==> src/rtl/mmr_regfile.sv <==
// AXI4-Lite register file: control/status, per-queue descriptor
// bases, and per-queue interrupt enable/status with registered irq.
module mmr_regfile #(
  parameter int unsigned NQUEUES       = 2,
  parameter int unsigned NEVENTS       = 16,
  parameter logic [31:0] CONTROL_RESET = 32'h0
) (
  input  logic                        clock,
  input  logic                        resetn,
  input  logic [9:0]                  s_axil_awaddr,
  input  logic                        s_axil_awvalid,
  output logic                        s_axil_awready,
  input  logic [31:0]                 s_axil_wdata,
  input  logic [3:0]                  s_axil_wstrb,
  input  logic                        s_axil_wvalid,
  output logic                        s_axil_wready,
  output logic [1:0]                  s_axil_bresp,
  output logic                        s_axil_bvalid,
  input  logic                        s_axil_bready,
  input  logic [9:0]                  s_axil_araddr,
  input  logic                        s_axil_arvalid,
  output logic                        s_axil_arready,
  output logic [31:0]                 s_axil_rdata,
  output logic [1:0]                  s_axil_rresp,
  output logic                        s_axil_rvalid,
  input  logic                        s_axil_rready,
  output logic [31:0]                 control,
  input  logic [31:0]                 status,
  input  logic [32*NQUEUES-1:0]       rx_desc_base,
  input  logic [32*NQUEUES-1:0]       tx_desc_base,
  input  logic [NEVENTS*NQUEUES-1:0]  events,
  output logic [NQUEUES-1:0]          irq
);

  typedef enum logic {W_IDLE, W_RESP} w_state_e;
  typedef enum logic {R_IDLE, R_DATA} r_state_e;

  typedef enum logic [3:0] {
    SEL_NONE, SEL_CTRL, SEL_STAT, SEL_RX, SEL_TX,
    SEL_IER, SEL_IDR, SEL_IMR, SEL_ISR
  } sel_e;

  localparam logic [3:0] NQ = 4'(NQUEUES);

  // Word index: bits [7:3] pick the block, [2:0] the queue.
  function automatic sel_e decode(input logic [7:0] w);
    logic qok;
    sel_e s;
    qok = ({1'b0, w[2:0]} < NQ);
    s   = SEL_NONE;
    unique case (1'b1)
      (w == 8'd1):                s = SEL_CTRL;
      (w == 8'd2):                s = SEL_STAT;
      (w[7:3] == 5'd2  && qok):   s = SEL_RX;
      (w[7:3] == 5'd4  && qok):   s = SEL_TX;
      (w[7:3] == 5'd8  && qok):   s = SEL_IER;
      (w[7:3] == 5'd9  && qok):   s = SEL_IDR;
      (w[7:3] == 5'd10 && qok):   s = SEL_IMR;
      (w[7:3] == 5'd11 && qok):   s = SEL_ISR;
      default:                    s = SEL_NONE;
    endcase
    return s;
  endfunction

  w_state_e w_state_q;
  r_state_e r_state_q;

  logic [31:0]        control_q, control_d;
  logic [31:0]        rdata_q;
  logic [1:0]         bresp_q, rresp_q;
  logic [NEVENTS-1:0] imr_q [NQUEUES];
  logic [NEVENTS-1:0] isr_q [NQUEUES];
  logic [NEVENTS-1:0] imr_d [NQUEUES];
  logic [NEVENTS-1:0] isr_d [NQUEUES];
  logic [NQUEUES-1:0] irq_q;

  sel_e        wsel, rsel;
  logic [2:0]  wq, rq;
  logic        wr_acc, wr_ok;
  logic        rd_err;
  logic [31:0] rd_val;
  logic [31:0] q_rx, q_tx, q_imr, q_isr;

  wire unused_ok = ^{s_axil_awaddr[1:0], s_axil_araddr[1:0]};

  assign wsel = decode(s_axil_awaddr[9:2]);
  assign rsel = decode(s_axil_araddr[9:2]);
  assign wq   = s_axil_awaddr[4:2];
  assign rq   = s_axil_araddr[4:2];

  assign wr_acc = (w_state_q == W_IDLE) &&
                  s_axil_awvalid && s_axil_wvalid;
  assign wr_ok  = (wsel == SEL_CTRL) || (wsel == SEL_IER) ||
                  (wsel == SEL_IDR)  || (wsel == SEL_ISR);

  assign s_axil_awready = resetn && wr_acc;
  assign s_axil_wready  = resetn && wr_acc;
  assign s_axil_bvalid  = (w_state_q == W_RESP);
  assign s_axil_bresp   = bresp_q;
  assign s_axil_arready = resetn && (r_state_q == R_IDLE);
  assign s_axil_rvalid  = (r_state_q == R_DATA);
  assign s_axil_rdata   = rdata_q;
  assign s_axil_rresp   = rresp_q;
  assign control        = control_q;
  assign irq            = irq_q;

  always_comb begin
    q_rx  = '0;
    q_tx  = '0;
    q_imr = '0;
    q_isr = '0;
    for (int i = 0; i < NQUEUES; i++) begin
      if (rq == 3'(i)) begin
        q_rx               = rx_desc_base[32*i +: 32];
        q_tx               = tx_desc_base[32*i +: 32];
        q_imr[NEVENTS-1:0] = imr_q[i];
        q_isr[NEVENTS-1:0] = isr_q[i];
      end
    end
  end

  always_comb begin
    rd_val = '0;
    rd_err = 1'b0;
    case (rsel)
      SEL_CTRL: rd_val = control_q;
      SEL_STAT: rd_val = status;
      SEL_RX:   rd_val = q_rx;
      SEL_TX:   rd_val = q_tx;
      SEL_IMR:  rd_val = q_imr;
      SEL_ISR:  rd_val = q_isr;
      default:  rd_err = 1'b1;
    endcase
  end

  always_comb begin
    control_d = control_q;
    if (wr_acc && wsel == SEL_CTRL) begin
      for (int b = 0; b < 4; b++) begin
        if (s_axil_wstrb[b]) begin
          control_d[8*b +: 8] = s_axil_wdata[8*b +: 8];
        end
      end
    end
  end

  // Event set is OR-ed after the W1C so a coincident event wins.
  always_comb begin
    for (int i = 0; i < NQUEUES; i++) begin
      imr_d[i] = imr_q[i];
      isr_d[i] = isr_q[i];
      if (wr_acc && wq == 3'(i)) begin
        if (wsel == SEL_IER)
          imr_d[i] = imr_q[i] | s_axil_wdata[NEVENTS-1:0];
        if (wsel == SEL_IDR)
          imr_d[i] = imr_q[i] & ~s_axil_wdata[NEVENTS-1:0];
        if (wsel == SEL_ISR)
          isr_d[i] = isr_q[i] & ~s_axil_wdata[NEVENTS-1:0];
      end
      isr_d[i] = isr_d[i] | events[NEVENTS*i +: NEVENTS];
    end
  end

  always_ff @(posedge clock or negedge resetn) begin
    if (!resetn) begin
      w_state_q <= W_IDLE;
      bresp_q   <= 2'b00;
      control_q <= CONTROL_RESET;
    end else begin
      control_q <= control_d;
      unique case (w_state_q)
        W_IDLE: if (wr_acc) begin
          w_state_q <= W_RESP;
          bresp_q   <= wr_ok ? 2'b00 : 2'b10;
        end
        W_RESP: if (s_axil_bready) w_state_q <= W_IDLE;
      endcase
    end
  end

  always_ff @(posedge clock or negedge resetn) begin
    if (!resetn) begin
      r_state_q <= R_IDLE;
      rdata_q   <= '0;
      rresp_q   <= 2'b00;
    end else begin
      unique case (r_state_q)
        R_IDLE: if (s_axil_arvalid) begin
          r_state_q <= R_DATA;
          rdata_q   <= rd_val;
          rresp_q   <= rd_err ? 2'b10 : 2'b00;
        end
        R_DATA: if (s_axil_rready) r_state_q <= R_IDLE;
      endcase
    end
  end

  always_ff @(posedge clock or negedge resetn) begin
    if (!resetn) begin
      irq_q <= '0;
      for (int i = 0; i < NQUEUES; i++) begin
        imr_q[i] <= '0;
        isr_q[i] <= '0;
      end
    end else begin
      for (int i = 0; i < NQUEUES; i++) begin
        irq_q[i] <= |(isr_q[i] & imr_q[i]);
        imr_q[i] <= imr_d[i];
        isr_q[i] <= isr_d[i];
      end
    end
  end

endmodule

==> config.mk <==
export PLATFORM = asap7
export DESIGN_NAME = mmr_regfile
export DESIGN_NICKNAME = d
export VERILOG_FILES = /design/src/rtl/mmr_regfile.sv
export SDC_FILE = /design/constraint.sdc
export NUM_CORES = 1
export LEC_CHECK = 0
export BUFFER_PORTS_ARGS = -buffer_cell BUFx2_ASAP7_75t_R
export CORE_MARGIN = 1.2
export CORE_UTILIZATION = 30
export CORNER = WC
export DETAILED_ROUTE_END_ITERATION = 10
export MAX_ROUTING_LAYER = M5
export SLEW_MARGIN = 10
export SYNTH_ARGS = -nofsm -noshare
export SYNTH_HDL_FRONTEND = slang
export SYNTH_SLANG_ARGS = --single-unit
==> constraint.sdc <==
# times in ps, capacitances in fF
create_clock -name clock -period 390 [get_ports clock]
set_clock_uncertainty 10 [all_clocks]
set_input_delay 58.5 -clock clock [delete_from_list [all_inputs] [get_ports clock]]
set_output_delay 58.5 -clock clock [all_outputs]
set_load 1 [all_outputs]
==> key figures, run 1 <==
Synth
  • Area share of fa/ha/maj cells after synthesis: 0%
  • Sequential cell area fraction in the yosys report: 40.07%
  • Post-synthesis simple-gate area fraction: 18.65%
  • Cell count after synthesis: 923
  • Xor/xnor share of the synthesized area: 0%
  • Synth warn: 1
  • Synthesized area: 126.8 um2
  • Synth Flop Type: DFFASRHQNx1
  • Post-synth ARST share: 100.0%
  • Post-synthesis compound-gate area fraction: 31.59%
  • Largest family of logic cells by synthesized area: compound AO/OA/AOI/OAI gates
  • Post-synth cell types: 34
  • #FFs+latches synth: 134
  • Post-synthesis average cell area: 0.1373 um2

Routing
  • Vias: 12143
  • Final wirelength: 4627 um
  • Post-route ant nets: 0
  • Drt wl/cell: 2.693 um
  • DRC violations left: 0
  • Vias per cell: 7.068
  • Initial DRC count: 376
  • DRT Pass-1 Iters: 4

Global route
  • Vias in the first global route: 10911
  • Aggregate global routing overflow: 0
  • Largest net degree at the start of global routing: 87
  • Global-route wire length before repair: 6565 um
  • Total global-route track usage: 13.12%

Setup path
  • Slowest cell on the critical path: DFFASRHQNx1
  • WP data required: 475 ps
  • CP Launch Type: flip-flop
  • Crit-path cells: AND3x4, BUFx3, BUFx6f, AND5x2, BUFx6f, AND3x1, AO21x2
  • WP data arrival: 514 ps
  • Worst-path maximum fanout: 6
  • Most frequent CP cell: BUFx6f
  • Crit Path Category: flip-flop to flip-flop
  • Worst path max stage delay: 93 ps
  • CP Capture Type: flip-flop

Cells and area
  • Fin cells: 1718
  • Leading cell type in the layout, fill and taps excluded: BUFx2
  • P&R area growth vs syn: 41.94%
  • Layout cell share with drive strength beyond 1: 53.38%
  • Antenna Cells: 0
  • Nets: 1810
  • Most frequent cells in the layout: BUFx2, DFFASRHQNx1, TIEHIx1

STA
  • Max Fclk: 2331 MHz
  • Slew Limit Headroom: 20.62%
  • PnR worst setup slack: -39.04 ps
  • Setup TNS: -2285 ps
  • Worst-margin pin slew: 254.0 ps
  • Final Critical Period: 429.0 ps
  • RSZ-0062 raised after global routing: true
  • Hold Fails Final Rpt: 0
  • Max-slew violations: 0
  • Final worst-path cycle share: 110.0%
  • Final setup fails: 97

CTS
  • CTS tree: built
  • Worst skew pair latency: 129 ps
  • Root Buffer: BUFx4
  • CTS Sinks: 134
  • Num CTS Buffers: 17
  • CTS H-tree depth: 4
  • Max Root-Sink Buffers: 2
  • CTS clk-pin slew, worst paths: 23 ps

Floorplanning
  • Die W: 22.96 um
  • Die Ht: 22.96 um
  • I/O pins: 330
  • Row count: 75
  • Die area: 527.0 um2
  • Core area: 414.4 um2
  • Effective utilization at floorplan: 30.59%

Power
  • Leakage: 2145 nW
  • VDD IR-drop max: 2144 uV
  • Pwr/cell area: 4468 nW/um2

Outcome
  • Failing checks: negative setup slack
  • Run status: complete, but fails checks

Placed design
  • RePlAce Congestion: 0.6188
  • Inst Count DP: 1512
  • Placement Setup Slack: -16.18 ps
  • Detailed placer's ending HPWL: 3583 um
  • PortBufs: 323

Hold path
  • Hold Crit Class: input pin to flip-flop

Flow run
  • Max_cap viols: 0
==> cells by family (layout without fill, tap and decap cells) <==
logic type,count (synthesis),after routing
AOI/OAI and AO/OA,347,347
buffers and inverters,179,690
DFF,134,134
other,2,136
and+or+nand+nor,261,261
==> stage by stage <==
| stage | cell area (um2) | utilization, % | power, mW | hold WS, ps |
|---|---|---|---|---|
| 2_1_floorplan | 132.8 | - | 0.3993 | 20.25 |
| 3_3_place_gp | 159.5 | 38.48 | 0.4768 | 51.23 |
| 3_5_place_dp | 159.5 | 38.48 | 0.4783 | 51.61 |
| 4_1_cts | 175.4 | 42.31 | 0.8019 | 0.1640 |
| 5_1_grt | 179.9 | 43.42 | 0.8313 | -0.05924 |
| 6_report | 179.9 | 43.42 | 0.8039 | 5.215 |
==> path summary, 6_finish.rpt <==
kind	startpoint	to	slack [ps]	cells past startpoint
max	s_axil_bvalid	control[22]	-39	7
min	s_axil_wdata[13]	imr_q[29]	5	4
max reg2reg	s_axil_bvalid	control[22]	-39	7
min reg2reg	s_axil_rresp[1]	s_axil_rresp[1]	76	1
max in group asynchronous	resetn	s_axil_rdata[11]	248	4
min in group asynchronous	resetn	s_axil_bvalid	17	4
==> worst max-delay path, delay by kind of cell (launching register included) <==
kind	cells	cell delay (ps)
AND/OR/NAND/NOR	3	163
buffers and inverters	3	96
flip-flops	1	93
AO/OA/AOI/OAI	1	28
==> flip-flops by register name (all words and copies together) (netlist names) <==
register       count
control           32
imr_q             32
isr_q             32
s_axil_rdata      32
irq                2
s_axil_bresp       1
s_axil_bvalid      1
s_axil_rresp       1
s_axil_rvalid      1
==> cell usage after synthesis (10+ instances only) <==
| cell type | number | area, um2 |
|---|---|---|
| AND2x2 | 63 | 5.511 |
| AND3x1 | 68 | 5.949 |
| AO21x1 | 84 | 7.348 |
| AO21x2 | 30 | 3.062 |
| AO221x1 | 16 | 2.333 |
| AO222x2 | 13 | 2.274 |
| AO22x1 | 19 | 2.493 |
| AO32x1 | 41 | 4.782 |
| AOI21x1 | 63 | 7.348 |
| BUFx2 | 53 | 3.864 |
| BUFx6f | 21 | 3.062 |
| DFFASRHQNx1 | 134 | 50.80 |
| INVx1 | 93 | 4.068 |
| NAND2x1 | 57 | 4.986 |
| NOR2x1 | 13 | 1.137 |
| OA211x2 | 10 | 1.166 |
| OA21x2 | 14 | 1.429 |
| OA22x2 | 40 | 5.832 |
| OAI21x1 | 17 | 1.983 |
| OR2x2 | 41 | 3.587 |
==> layer usage <==
layer / wire length (um) / GRT usage (%) / vias to the layer above / share of wire [%]
M1: - / - / 4403 / -
M2: 1716 / 23.14 / 6662 / 37
M3: 2188 / 19.79 / 912 / 47
M4: 504 / 3.012 / 166 / 11
M5: 218 / 3.360 / 0 / 4.7
M6: 0 / - / 0 / 0
M7: 0 / - / - / 0
==> cell type report <==
| class | instances | area (um2) |
|---|---|---|
| fillers | 2204 | 234.5 |
| multi-input cells | 608 | 65.07 |
| flip-flops and latches | 134 | 50.80 |
| repair buffers | 565 | 44.91 |
| tie cells | 136 | 5.949 |
| well taps | 150 | 4.374 |
| inverters | 93 | 4.097 |
| clock buffers | 20 | 3.820 |
| clock inverters | 12 | 0.9331 |
==> power by group <==
| part | switching (mW) | total [mW] | internal (mW) |
|---|---|---|---|
| Combinational | 0.102 | 0.218 | 0.115 |
| Sequential | 0.00854 | 0.282 | 0.273 |
| Clock | 0.135 | 0.304 | 0.169 |
==> what timing repair did <==
item	CTS	global route
hold buffers	140	21
setup buffers	3	4
gates cloned	0	8
gates resized for setup	17	53
setup endpoints to repair	4	102
endpoints found under the hold margin	119	21
pin swaps	6	31
Note: power is estimated with default switching activity, not from simulation.
==> run 2: changes to the inputs <==
- clock period: 390 -> 470 ps (I/O delays scaled with it)
==> key figures, run 2 (synthesis results as in run 1) <==
STA
  • Hold Fails Final Rpt: 0 (unchanged)
  • Final Critical Period: 449.7 ps
  • Final worst-path cycle share: 95.69%
  • Final setup fails: 0 (-100%)
  • Max Fclk: 2224 MHz
  • Worst-margin pin slew: 192.9 ps (-61.12 ps)
  • Setup TNS: 0 ps (+2285 ps)
  • RSZ-0062 raised after global routing: false
  • Slew Limit Headroom: 39.72% (+19 points)
  • Max-slew violations: 0 (unchanged)

Placed design
  • Post-DP Area: 155.9 um2 (-2.3%)
  • RePlAce Congestion: 0.6268 (+1.3%)
  • Detailed placer's ending HPWL: 3523 um (-1.7%)
  • PortBufs: 323 (unchanged)

Routing
  • Vias: 11597 (-4.5%)
  • DRC violations left: 0 (unchanged)
  • Drt wl/cell: 2.701 um (+0.28%)
  • Vias per cell: 7.080 (+0.17%)
  • DRT Pass-1 Iters: 4 (unchanged)
  • M2 WL: 1649 um (-3.9%)
  • M3 WL: 2086 um (-4.7%)
  • Post-route ant nets: 0 (unchanged)
  • Final wirelength: 4424 um (-4.4%)
  • Initial DRC count: 308 (-18%)
  • WL M4: 481 um (-4.6%)

CTS
  • CTS Sinks: 134 (unchanged)
  • Num CTS Buffers: 17 (unchanged)
  • Worst skew pair latency: 127 ps (-2 ps)
  • CTS H-tree depth: 4 (unchanged)
  • Root Buffer: BUFx4
  • CTS clk-pin slew, worst paths: 22 ps (about the same)
  • Post-CTS Setup Bufs: 0 (-3)
  • CTS tree: built
  • Max Root-Sink Buffers: 2 (unchanged)

Setup path
  • WP data arrival: 369 ps (-145 ps)
  • Crit-path cells: AND3x2, AND2x2, BUFx2
  • Slowest cell on the critical path: DFFASRHQNx1
  • Top delay family on crit path: simple AND/OR/NAND/NOR gates
  • CP Launch Type: flip-flop
  • Worst-path maximum fanout: 8 (+2)
  • Worst path max stage delay: 100 ps (+7 ps)
  • Buffers and inverters on the worst path: 1 (-2)
  • Crit Path Category: flip-flop to primary output
  • CP Capture Type: primary output
  • WP data required: 390 ps (-85 ps)

Global route
  • M4 GRT Util: 3.317% (+0.31 points)
  • Aggregate global routing overflow: 0 (unchanged)
  • Total global-route track usage: 12.78% (-0.34 points)
  • Global-route wire length before repair: 6382 um (-2.8%)
  • Busiest grt layer: M2
  • Vias in the first global route: 10491 (-3.8%)
  • M2 GRT Util: 22.29% (-0.85 points)
  • Largest net degree at the start of global routing: 42 (-52%)
  • GR Util M3: 19.37% (-0.42 points)

Floorplanning
  • Die area: 527.0 um2 (unchanged)
  • Die Ht: 22.96 um (unchanged)
  • I/O pins: 330 (unchanged)
  • Row count: 75 (unchanged)
  • Die W: 22.96 um (unchanged)
  • Core area: 414.4 um2 (unchanged)
  • Effective utilization at floorplan: 30.59% (unchanged)

Outcome
  • Run status: completed

Power
  • Leakage: 1890 nW (-12%)
  • Logic pwr share: 25.2% (-2.0 points)
  • Seq pwr share: 35.1% (about the same)
  • VDD IR-drop max: 1961 uV (-8.6%)
  • Sw power: 0.1885 mW (-23%)
  • Pint: 0.4763 mW (-14%)
  • Pwr/cell area: 3915 nW/um2 (-12%)
  • Sw Share: 28.28% (-2.3 points)
  • Clock power frac: 39.7% (+1.9 points)

Flow run
  • Max_cap viols: 0 (unchanged)

Cells and area
  • Nets: 1734 (-4.2%)
  • Post-layout util: 41.09% (-2.3 points)
  • P&R area growth vs syn: 34.34%
  • Final instance area: 170.3 um2 (-5.4%)
  • Most frequent cells in the layout: BUFx2, DFFASRHQNx1, TIEHIx1
  • Register area: 50.80 um2 (unchanged)
  • Fillers: 2181 (-1.0%)
  • Multi-input combinational cell area: 63.71 um2 (-2.1%)
  • Antenna Cells: 0 (unchanged)
  • Leading cell type in the layout, fill and taps excluded: BUFx2
  • Layout cell share with drive strength beyond 1: 49.40% (-4.0 points)

Hold path
  • Hold Crit Class: input pin to flip-flop
[run 2: layout make-up]
| cell class | count | share of cell area [%] |
|---|---|---|
| multi-input combinational | 608 | 37.41 |
| sequential | 134 | 29.83 |
| timing repair buffer | 489 | 21.39 |
| tie | 136 | 3.493 |
| clock buffer | 26 | 2.817 |
| tap | 150 | 2.568 |
| inverter | 93 | 2.406 |
| clock inverter | 2 | 0.08561 |
[run 2: path summary, 6_finish.rpt]
| check | from | end | slack, ps | cells past startpoint |
|---|---|---|---|---|
| max | s_axil_bvalid | s_axil_awready | 20 | 3 |
| min | s_axil_awvalid | s_axil_bresp[1] | 10 | 3 |
| max reg2reg | s_axil_bvalid | control[28] | 27 | 6 |
| min reg2reg | s_axil_rresp[1] | s_axil_rresp[1] | 73 | 1 |
| max in group asynchronous | resetn | irq[1] | 363 | 3 |
| min in group asynchronous | resetn | control[9] | 11 | 3 |
[run 2: tightest hold or removal path, cell delays in order]
cell	delay (ps)
BUFx2	23
AND3x2	35
OA21x2	40
[run 2: power by group through the flow]
stage	registers, mW	clock network [mW]	logic (mW)
final	0.234	0.264	0.168
after CTS	0.234	0.267	0.168
after global routing	0.235	0.277	0.177
after detailed placement	0.238	0	0.155
after global placement	0.238	0	0.154
after floorplan	0.238	0	0.0936
[run 2: per-stage QoR]
stage | setup WS (ps) | hold WS [ps] | cells | power (mW)
final | 20.27 | 9.931 | 1638 | 0.6667
after global routing | 2.853 | 1.888 | 1638 | 0.6886
after CTS | 16.82 | 0.07440 | 1633 | 0.6690
after detailed placement | 18.91 | 71.66 | 1480 | 0.3936
after global placement | 18.74 | 71.91 | 1480 | 0.3928
after floorplan | 62.04 | 32.25 | 1057 | 0.3314
[run 2: what timing repair did]
| item | 4_1_cts | 5_1_grt |
|---|---|---|
| hold buffers | 125 | 5 |
| hold endpoints to repair | 110 | 17 |
| gates resized for setup | 1 | 0 |
| setup endpoints to repair | 2 | 0 |
[run 2: layer usage]
| layer | vias up | share of wire, % |
|---|---|---|
| M7 | - | 0 |
| M6 | 0 | 0 |
| M5 | 0 | 4.7 |
| M4 | 162 | 11 |
| M3 | 827 | 47 |
| M2 | 6361 | 37 |
| M1 | 4247 | - |
